## src/rtl/xbar_rr_arbiter_pkg.sv

```systemverilog
// Shared types and defaults for the crossbar peripheral-port arbiter.
package xbar_pkg;

    typedef enum logic {
        IDLE  = 1'b0,
        GRANT = 1'b1
    } arb_state_e;

    localparam int XBAR_N_CONTROLLERS      = 3;
    localparam int XBAR_ARB_TIMEOUT_CYCLES = 255;

endpackage

```

## src/rtl/xbar_rr_arbiter_if.sv

```systemverilog
// Handshake bundle between the crossbar controllers/peripheral and the arbiter.
// slave: the arbiter side; master: the controller/peripheral side.
interface xbar_rr_arbiter_if
    import xbar_pkg::*;
#(
    parameter int N_REQ = XBAR_N_CONTROLLERS
) ();

    logic [N_REQ-1:0] req_i;
    logic             p_ready_i;
    logic [N_REQ-1:0] gnt_o;
    logic [N_REQ-1:0] ready_o;
    logic             p_req_o;
    logic             timeout_o;

    modport slave (
        input  req_i,
        input  p_ready_i,
        output gnt_o,
        output ready_o,
        output p_req_o,
        output timeout_o
    );

    modport master (
        output req_i,
        output p_ready_i,
        input  gnt_o,
        input  ready_o,
        input  p_req_o,
        input  timeout_o
    );

endinterface

```

## src/rtl/xbar_rr_arbiter_pick.sv

```systemverilog
// Combinational round-robin pick: first unmasked request at or after ptr,
// scanning upward and wrapping explicitly at N_REQ (non-power-of-two safe).
module xbar_rr_pick #(
    parameter int N_REQ = 3,
    parameter int PW    = 2
) (
    input  logic [N_REQ-1:0] req,
    input  logic [N_REQ-1:0] mask,
    input  logic [PW-1:0]    ptr,
    output logic [N_REQ-1:0] pick,
    output logic             valid
);

    logic [N_REQ-1:0] cand;
    logic [PW:0]      idx;

    assign cand = req & ~mask;

    // Scan N_REQ positions starting at ptr; the first hit wins.
    always_comb begin
        pick  = '0;
        valid = 1'b0;
        idx   = '0;
        for (int k = 0; k < N_REQ; k++) begin
            idx = {1'b0, ptr} + (PW+1)'(k);
            if (idx >= (PW+1)'(N_REQ)) begin
                idx = idx - (PW+1)'(N_REQ);
            end
            if (!valid && cand[idx[PW-1:0]]) begin
                pick[idx[PW-1:0]] = 1'b1;
                valid             = 1'b1;
            end
        end
    end

endmodule

```

## src/rtl/xbar_rr_arbiter.sv

```systemverilog
// Round-robin arbiter for one crossbar peripheral port. Holds a registered
// one-hot grant per transaction and rotates priority on completion.
// Optional grant timeout enabled by defining XBAR_ARB_TIMEOUT_EN.
module xbar_rr_arbiter
    import xbar_pkg::*;
#(
    parameter int N_REQ          = XBAR_N_CONTROLLERS,
    parameter int TIMEOUT_CYCLES = XBAR_ARB_TIMEOUT_CYCLES
) (
    input  logic            clk_i,
    input  logic            rst_i,
    xbar_rr_arbiter_if.slave bus
);

    localparam int PW = $clog2(N_REQ);

    arb_state_e       state_q;
    logic [N_REQ-1:0] gnt_q;
    logic [PW-1:0]    prio_q;

    logic [PW-1:0]    g_idx;
    logic [PW-1:0]    next_prio;
    logic [PW-1:0]    pick_ptr;
    logic [N_REQ-1:0] pick_mask;
    logic [N_REQ-1:0] pick;
    logic             pick_valid;
    logic             tmo_hit;
    logic             done;

    // Index of the currently granted controller (grant is one-hot).
    always_comb begin
        g_idx = '0;
        for (int i = 0; i < N_REQ; i++) begin
            if (gnt_q[i]) begin
                g_idx = PW'(i);
            end
        end
    end

    assign next_prio = (g_idx == PW'(N_REQ-1)) ? '0 : g_idx + 1'b1;

`ifdef XBAR_ARB_TIMEOUT_EN
    localparam int CW = $clog2(TIMEOUT_CYCLES+1);
    logic [CW-1:0] cnt_q;

    assign tmo_hit = (state_q == GRANT) && !bus.p_ready_i &&
                     (cnt_q == CW'(TIMEOUT_CYCLES-1));

    // Counts stalled grant cycles; restarts whenever a grant starts or ends.
    always_ff @(posedge clk_i or posedge rst_i) begin
        if (rst_i) begin
            cnt_q <= '0;
        end else if (state_q == IDLE || done) begin
            cnt_q <= '0;
        end else begin
            cnt_q <= cnt_q + 1'b1;
        end
    end
`else
    assign tmo_hit = 1'b0;
`endif

    assign done = (state_q == GRANT) && (bus.p_ready_i || tmo_hit);

    // On completion, re-arbitrate from the advanced pointer with the finishing
    // controller masked so its stale request cannot win again.
    assign pick_ptr  = done ? next_prio : prio_q;
    assign pick_mask = done ? gnt_q : '0;

    xbar_rr_pick #(
        .N_REQ (N_REQ),
        .PW    (PW)
    ) u_pick (
        .req   (bus.req_i),
        .mask  (pick_mask),
        .ptr   (pick_ptr),
        .pick  (pick),
        .valid (pick_valid)
    );

    // Arbitration FSM: grant, hold until completion/timeout/abort, rotate.
    always_ff @(posedge clk_i or posedge rst_i) begin
        if (rst_i) begin
            state_q <= IDLE;
            gnt_q   <= '0;
            prio_q  <= '0;
        end else begin
            case (state_q)
                IDLE: begin
                    if (pick_valid) begin
                        gnt_q   <= pick;
                        state_q <= GRANT;
                    end else begin
                        gnt_q   <= '0;
                    end
                end
                GRANT: begin
                    if (done) begin
                        prio_q <= next_prio;
                        if (pick_valid) begin
                            gnt_q   <= pick;
                        end else begin
                            gnt_q   <= '0;
                            state_q <= IDLE;
                        end
                    end else if ((gnt_q & bus.req_i) == '0) begin
                        gnt_q   <= '0;
                        state_q <= IDLE;
                    end
                end
                default: begin
                    gnt_q   <= '0;
                    state_q <= IDLE;
                end
            endcase
        end
    end

    assign bus.gnt_o     = gnt_q;
    assign bus.p_req_o   = |gnt_q;
    assign bus.ready_o   = gnt_q & {N_REQ{bus.p_ready_i | tmo_hit}};
    assign bus.timeout_o = tmo_hit;

endmodule

```

## src/flat_wrapper.sv

```systemverilog
// flat-port wrapper written by rule: the top's interface ports become plain ports
module xbar_rr_arbiter_flat import xbar_pkg::*;
#(
    parameter int N_REQ          = XBAR_N_CONTROLLERS,
    parameter int TIMEOUT_CYCLES = XBAR_ARB_TIMEOUT_CYCLES
)
  (clk_i, rst_i, bus_req_i, bus_p_ready_i, bus_gnt_o, bus_ready_o, bus_p_req_o, bus_timeout_o);
  xbar_rr_arbiter_if #(.N_REQ(N_REQ)) bus_i ();
  input  logic clk_i;
  input  logic rst_i;
  input wire logic [$bits(bus_i.req_i)-1:0] bus_req_i;
  input wire logic [$bits(bus_i.p_ready_i)-1:0] bus_p_ready_i;
  output wire logic [$bits(bus_i.gnt_o)-1:0] bus_gnt_o;
  output wire logic [$bits(bus_i.ready_o)-1:0] bus_ready_o;
  output wire logic [$bits(bus_i.p_req_o)-1:0] bus_p_req_o;
  output wire logic [$bits(bus_i.timeout_o)-1:0] bus_timeout_o;
  assign bus_i.req_i = bus_req_i;
  assign bus_i.p_ready_i = bus_p_ready_i;
  assign bus_gnt_o = bus_i.gnt_o;
  assign bus_ready_o = bus_i.ready_o;
  assign bus_p_req_o = bus_i.p_req_o;
  assign bus_timeout_o = bus_i.timeout_o;
  xbar_rr_arbiter #(.N_REQ(N_REQ), .TIMEOUT_CYCLES(TIMEOUT_CYCLES)) u_core (.clk_i(clk_i), .rst_i(rst_i), .bus(bus_i));
endmodule
```

## config.mk

```make
export PLATFORM = asap7
export DESIGN_NAME = xbar_rr_arbiter_flat
export DESIGN_NICKNAME = d
export VERILOG_FILES = /design/src/rtl/xbar_rr_arbiter_pkg.sv /design/src/rtl/xbar_rr_arbiter_if.sv /design/src/rtl/xbar_rr_arbiter_pick.sv /design/src/rtl/xbar_rr_arbiter.sv /design/src/flat_wrapper.sv
export SDC_FILE = /design/constraint.sdc
export NUM_CORES = 1
export LEC_CHECK = 0
export ABC_AREA = 1
export CORE_AREA = 2 2 6.8 7
export CORNER = TC
export CTS_BUF_LIST = BUFx2_ASAP7_75t_R BUFx4_ASAP7_75t_R BUFx8_ASAP7_75t_R
export DETAILED_ROUTE_END_ITERATION = 8
export DIE_AREA = 0 0 8.8 9
export DONT_BUFFER_PORTS = 1
export GPL_TIMING_DRIVEN = 1
export PLACE_DENSITY_LB_ADDON = 0.25
export SYNTH_ARGS = -nofsm -noshare
export SYNTH_HDL_FRONTEND = slang
export SYNTH_SLANG_ARGS = --single-unit
export TNS_END_PERCENT = 5
```

## constraint.sdc

```tcl
# times in ps, capacitances in fF
create_clock -name clk_i -period 340 [get_ports clk_i]
set_clock_uncertainty 20 [all_clocks]
set_input_delay 51 -clock clk_i [delete_from_list [all_inputs] [get_ports clk_i]]
set_output_delay 51 -clock clk_i [all_outputs]
set_load 5 [all_outputs]
```

==> results of run 1 <==
-- logic make-up after synthesis --
group | count (synthesis)
and+or+nand+nor | 43
AOI/OAI and AO/OA | 22
buffers and inverters | 20
DFF | 6
other | 2
-- sequential cells by signal, summed over array words and instances, names as in the netlist --
name and cells:
u_core.prio_q 2, u_core.state_q 1, u_core.bus.gnt_o 3
-- layout make-up --
class | count | area, um^2
clock buffer | 3 | 0.2187
fill | 129 | 7.582
inverter | 17 | 0.9040
multi-input combinational | 65 | 7.494
sequential | 6 | 2.274
tap | 34 | 0.9914
tie | 7 | 0.3062
timing repair buffer | 20 | 1.793
-- path summary, 6_finish.rpt --
kind	startpoint	slack [ps]	to
max in group asynchronous	rst_i	282	u_core.bus.gnt_o[0]
min reg2reg	u_core.prio_q[0]	64	u_core.prio_q[0]
max reg2reg	u_core.state_q	6	u_core.bus.gnt_o[1]
min	rst_i	5	u_core.prio_q[1]
min in group clk_i	bus_p_ready_i	29	u_core.prio_q[0]
max	u_core.state_q	6	u_core.bus.gnt_o[1]
-- what timing repair did --
| item | CTS | global route |
|---|---|---|
| resized for setup | 0 | 1 |
| setup buffers | 1 | 7 |
| setup endpoints to repair | 4 | 3 |
| hold buffers | 1 | 0 |
| cloned | 0 | 0 |
| endpoints found under the hold margin | 6 | 0 |
| pin swaps | 0 | 8 |
-- synth_stat cells, drive strengths merged, types with 2 or more instances --
library cell   n
INV           17
NAND2         15
NOR2          14
OAI21         14
DFFASRHQN      6
AOI21          5
BUF            3
NAND3          3
NOR3           3
AND2           2
AND5           2
-- critical path, cell delays in order (launching register included) --
cell and delay, ps:
DFFASRHQNx1 59, BUFx6f 25, BUFx3 20, OAI21x1 15, OAI21x1 20, BUFx3 29
BUFx3 23, NAND3x2 16, NAND2x1 13, NOR2x1 16, AND3x1 28, NOR2x1 14
OAI21x1 14
-- metal layers --
layer	routed length, um	GRT usage [%]	vias to the layer above
M7	0	0	-
M2	70	6.295	464
M6	0	0	0
M5	4	1.070	0
M4	25	2.258	9
M3	122	7.558	46
M1	-	-	341
-- per-stage QoR --
step | hold slack [ps] | area, um^2 | cells
final | 4.995 | 13.98 | 152
after global routing | 3.848 | 13.98 | 152
after CTS | 4.199 | 13.24 | 145
after global placement | 25.04 | 12.80 | 140
after detailed placement | 25.97 | 12.80 | 140
after floorplan | 22.55 | 11.21 | 98
-- layout by cell type (no fill, tap or decap), drive strengths merged, types with 2 or more instances in the layout --
| master | instances |
|---|---|
| NOR3 | 3 |
| AND2 | 2 |
| OAI21 | 14 |
| BUF | 23 |
| TIEHI | 6 |
| NOR2 | 14 |
| INV | 17 |
| NAND3 | 3 |
| DFFASRHQN | 6 |
| NAND2 | 15 |
| AOI21 | 5 |
| AND5 | 2 |
-- power by group through the flow --
| stage | combinational, uW | sequential, uW | clock, uW |
|---|---|---|---|
| 2_1_floorplan | 185 | 43.6 | 0 |
| 3_3_place_gp | 210 | 45.9 | 0 |
| 3_5_place_dp | 212 | 46.2 | 0 |
| 4_1_cts | 221 | 42.8 | 16.2 |
| 5_1_grt | 251 | 43.5 | 17.5 |
| 6_report | 242 | 42.8 | 16.2 |
==> results.json, run 1 <==
{
  "combPwrFrac_pct": 80.4,
  "first_iter_violations": 5,
  "antennaDiodeCount": 0,
  "slew_headroom_pct": 77.95,
  "final_util_pct": 64.84,
  "power_frac_clock_pct": 5.4,
  "core_region_area_um2": 21.56,
  "max-vdd-ir-drop_mv": 5.542,
  "p_sw_share_pct": 54.82,
  "cts_tree": "built",
  "synthArstFlopShare_pct": 100.0,
  "finalMaxSlewViolations": 0,
  "finalCritPeriodShare_pct": 98.25,
  "tns_ps": 0,
  "synth.area.top_cells": "DFFASRHQNx1, OAI21x1, NOR2x1, NAND2x2, NAND2x1",
  "cp.required_ps": 337,
  "synth_compound_area_share_pct": 23.61,
  "fmax_ghz": 2.994,
  "firstDrtPassIters": 2,
  "clk_pin_slew_worst_paths_ps": 13,
  "area_delta_synth_final_pct": 27.19,
  "cap_violations": 0,
  "wl_per_cell_um": 1.467,
  "synth_comb_area_leader": "simple AND/OR/NAND/NOR gates",
  "dieArea_um2": 79.20,
  "synth_xor_area_share_pct": 0,
  "dp_hpwl_um": 186.8,
  "yosys.area_share.adder_pct": 0,
  "yosys.area.top_type": "DFFASRHQNx1",
  "fp.dieW_um": 8.800,
  "critPathLaunchType": "register",
  "finalSetupViolCount": 0,
  "num_vias": 860,
  "grt_max_degree": 8,
  "synthSimpleGateAreaFrac_pct": 43.37,
  "totalWireLength_um": 223,
  "layout.nets": 126,
  "ys_types": 26,
  "avgSynthCellArea_um2": 0.1182,
  "reg2regPathDepth": 12,
  "io_buffer_count": 0,
  "internal_power_uw": 136.0,
  "ys_seq_area_share_pct": 20.69,
  "seqPwrFrac_pct": 14.2,
  "synth_cells": 93,
  "synth_area_um2": 10.99,
  "critPathCaptureType": "register",
  "crit_type": "reg2reg",
  "post-route-drc-count": 0,
  "synth-seq-cells": 6,
  "final_antenna_net_count": 0,
  "drive_gt1_share_pct": 35.59,
  "clkLatencyLatePin_ps": 36,
  "status": "complete, no violations",
  "synth_top_area_share_pct": 20.69,
  "io_pins": 14,
  "rsz0062_at_grt": "yes",
  "overflow": 0,
  "yosysWarnings": 1,
  "final.setup.worst_slack_ps": 5.957,
  "dp_slack_ps": -9.290,
  "die_h_um": 9,
  "hold_class": "in2async",
  "routabilityCongestion": 0.5344,
  "initial_core_util_pct": 50.98,
  "synthFlopType": "DFFASRHQNx1",
  "via_per_inst": 5.658,
  "clk_path_buf_depth": 2,
  "worst_slew_pin_slew_ps": 70.57,
  "power_density_nw_per_um2": 21540,
  "cts_made_buffers": 3,
  "clock-sinks": 6,
  "cts_root_buf": "BUFx2",
  "worst-endpoint-arrival_ps": 331,
  "power_switching_uw": 165.1,
  "post-route-min-period_ps": 334.0,
  "grt_pass1_vias": 786,
  "p_leak_uw": 0.01009,
  "grt_pass1_wl_um": 357,
  "hold_violations": 0,
  "grt_util_all_layers_pct": 3.536,
  "num_rows": 17,
  "htree_levels": 1,
  "crit_fanout": 5,
  "total_power_uw": 301.1
}
No activity file was read; power rests on OpenSTA's default activity.
==> run 2: changes to the inputs <==
--- a/config.mk
+++ b/config.mk
@@ -14,5 +14,5 @@
 export DONT_BUFFER_PORTS = 1
 export GPL_TIMING_DRIVEN = 1
-export PLACE_DENSITY_LB_ADDON = 0.25
+export PLACE_DENSITY = 0.78
 export SYNTH_ARGS = -nofsm -noshare
 export SYNTH_HDL_FRONTEND = slang
--- a/constraint.sdc
+++ b/constraint.sdc
@@ -4,3 +4,3 @@
 set_input_delay 51 -clock clk_i [delete_from_list [all_inputs] [get_ports clk_i]]
 set_output_delay 51 -clock clk_i [all_outputs]
-set_load 5 [all_outputs]
+set_load 10 [all_outputs]
==> run 2 against run 1 <==
  * Die area unchanged
  * Highest routed layer unchanged
  * Sequential power increased by 2%
  * Global-route usage decreased by 0.13 points
  * Via count decreased by 2.4%
  * Critical endpoint is now u_core.bus.gnt_o[0]
  * Largest power group unchanged
==> results.json, run 2 (synthesis results as in run 1) <==
{
  "status": "complete, no violations",
  "finalSetupViolCount": 0,
  "critPathLaunchType": "register",
  "final.setup.worst_slack_ps": 6.581,
  "cts_tree": "built",
  "dp_hpwl_um": 183.3,
  "fmax_ghz": 2.999,
  "most-common-layout-cells": "OAI21x1, BUFx3, NOR2x1, INVx1, NAND2x1",
  "post-route-drc-count": 0,
  "worst_slew_pin_slew_ps": 58.17,
  "die_h_um": 9,
  "max-vdd-ir-drop_mv": 5.610,
  "layout.nets": 123,
  "cts_root_buf": "BUFx2",
  "area_delta_synth_final_pct": 25.47,
  "finalMaxSlewViolations": 0,
  "grt_util_all_layers_pct": 3.411,
  "crit_fanout": 5,
  "holdWs_ps": 4.251,
  "critPathCaptureType": "register",
  "routabilityCongestion": 0.5455,
  "grt_max_degree": 8,
  "firstDrtPassIters": 3,
  "num_vias": 839,
  "grt_pass1_vias": 755,
  "crit_type": "reg2reg",
  "clkLatencyLatePin_ps": 36,
  "drive_gt1_share_pct": 34.78,
  "hold_class": "in2async",
  "final_area_um2": 13.79,
  "clock-sinks": 6,
  "overflow": 0,
  "reg2regPathDepth": 13,
  "rsz0062_at_grt": "yes",
  "clk_path_buf_depth": 2,
  "dieArea_um2": 79.20,
  "finalCritPeriodShare_pct": 98.06,
  "antennaDiodeCount": 0,
  "slew_headroom_pct": 81.82,
  "io_buffer_count": 0,
  "via_per_inst": 5.631,
  "cap_violations": 0,
  "largest_reg_flops": 3,
  "htree_levels": 1,
  "clk_pin_slew_worst_paths_ps": 13,
  "final_antenna_net_count": 0,
  "p_leak_uw": 0.009801,
  "worst-endpoint-arrival_ps": 332,
  "initial_core_util_pct": 50.98,
  "layout_commonest_cell": "OAI21x1",
  "power_density_nw_per_um2": 22790,
  "dp_slack_ps": 6.195,
  "wl_per_cell_um": 1.463,
  "hold_violations": 0,
  "place_area_um2": 13.11,
  "n_fill_cell": 131,
  "num_rows": 17,
  "post-route-min-period_ps": 333.4,
  "cp.required_ps": 338,
  "cts_made_buffers": 3,
  "totalWireLength_um": 218,
  "fp.dieW_um": 8.800,
  "first_iter_violations": 4,
  "io_pins": 14,
  "core_region_area_um2": 21.56,
  "grt_pass1_wl_um": 342
}
-- run 2: changes by cell type in the layout (fill, tap and decap cells not counted), sizes merged --
cell and delta:
BUF -3
-- run 2: path summary, 6_finish.rpt --
check	start	endpoint	slack [ps]
worst max-delay path	u_core.state_q	u_core.bus.gnt_o[0]	7
worst min-delay path	rst_i	u_core.bus.gnt_o[2]	4
worst max register to register	u_core.state_q	u_core.bus.gnt_o[0]	7
worst min register to register	u_core.prio_q[1]	u_core.prio_q[1]	58
max in group asynchronous	rst_i	u_core.prio_q[1]	282
min in group clk_i	bus_p_ready_i	u_core.prio_q[1]	17
-- run 2: layout make-up --
type / instances / area, um^2 / share of cell area [%]
tap: 34 / 0.9914 / 7.188
multi-input combinational: 65 / 7.421 / 53.81
inverter: 17 / 0.9331 / 6.765
timing repair buffer: 17 / 1.648 / 11.95
clock buffer: 3 / 0.2187 / 1.586
sequential: 6 / 2.274 / 16.49
tie: 7 / 0.3062 / 2.220
-- run 2: routing by layer --
metal,global-route usage (%),up-vias,wire [um]
M3,7.001,48,113
M1,-,336,-
M6,0,0,0
M2,6.253,442,72
M4,2.104,13,27
M7,0,-,0
M5,1.284,0,4
-- run 2: repair_timing --
| action | 4_1_cts | 5_1_grt |
|---|---|---|
| setup buffers | 0 | 3 |
| hold endpoints to repair | 6 | 0 |
| hold buffers | 1 | 0 |
| setup endpoints to repair | 0 | 3 |
| resized for setup | 0 | 2 |
-- run 2: metrics by stage --
stage	power, uW	TNS, ps	utilization [%]	std cells
global placement	281.6	0	60.78	142
floorplan	247.8	-12.53	-	98
CTS	300.6	0	62.14	146
finish	314.3	0	63.96	149
detailed placement	283.4	0	60.78	142
global route	324.7	-3.121	63.96	149
-- run 2: power breakdown --
group / switching, uW / internal [uW] / total (uW)
logic: 162 / 91.9 / 254
clock network: 7.50 / 8.94 / 16.4
registers: 10.5 / 33.2 / 43.7
total: 180 / 134 / 314
-- run 2: critical path, stage by stage (launching register included) --
cell	delay [ps]
DFFASRHQNx1	58
BUFx6f	24
INVx5	8
NAND2x2	19
BUFx6f	23
OAI21x1	13
BUFx3	26
NOR3x1	15
NOR2x1	19
NAND2x2	18
NOR2x1	14
AOI21x1	23
OAI21x1	21
NAND2x2	12
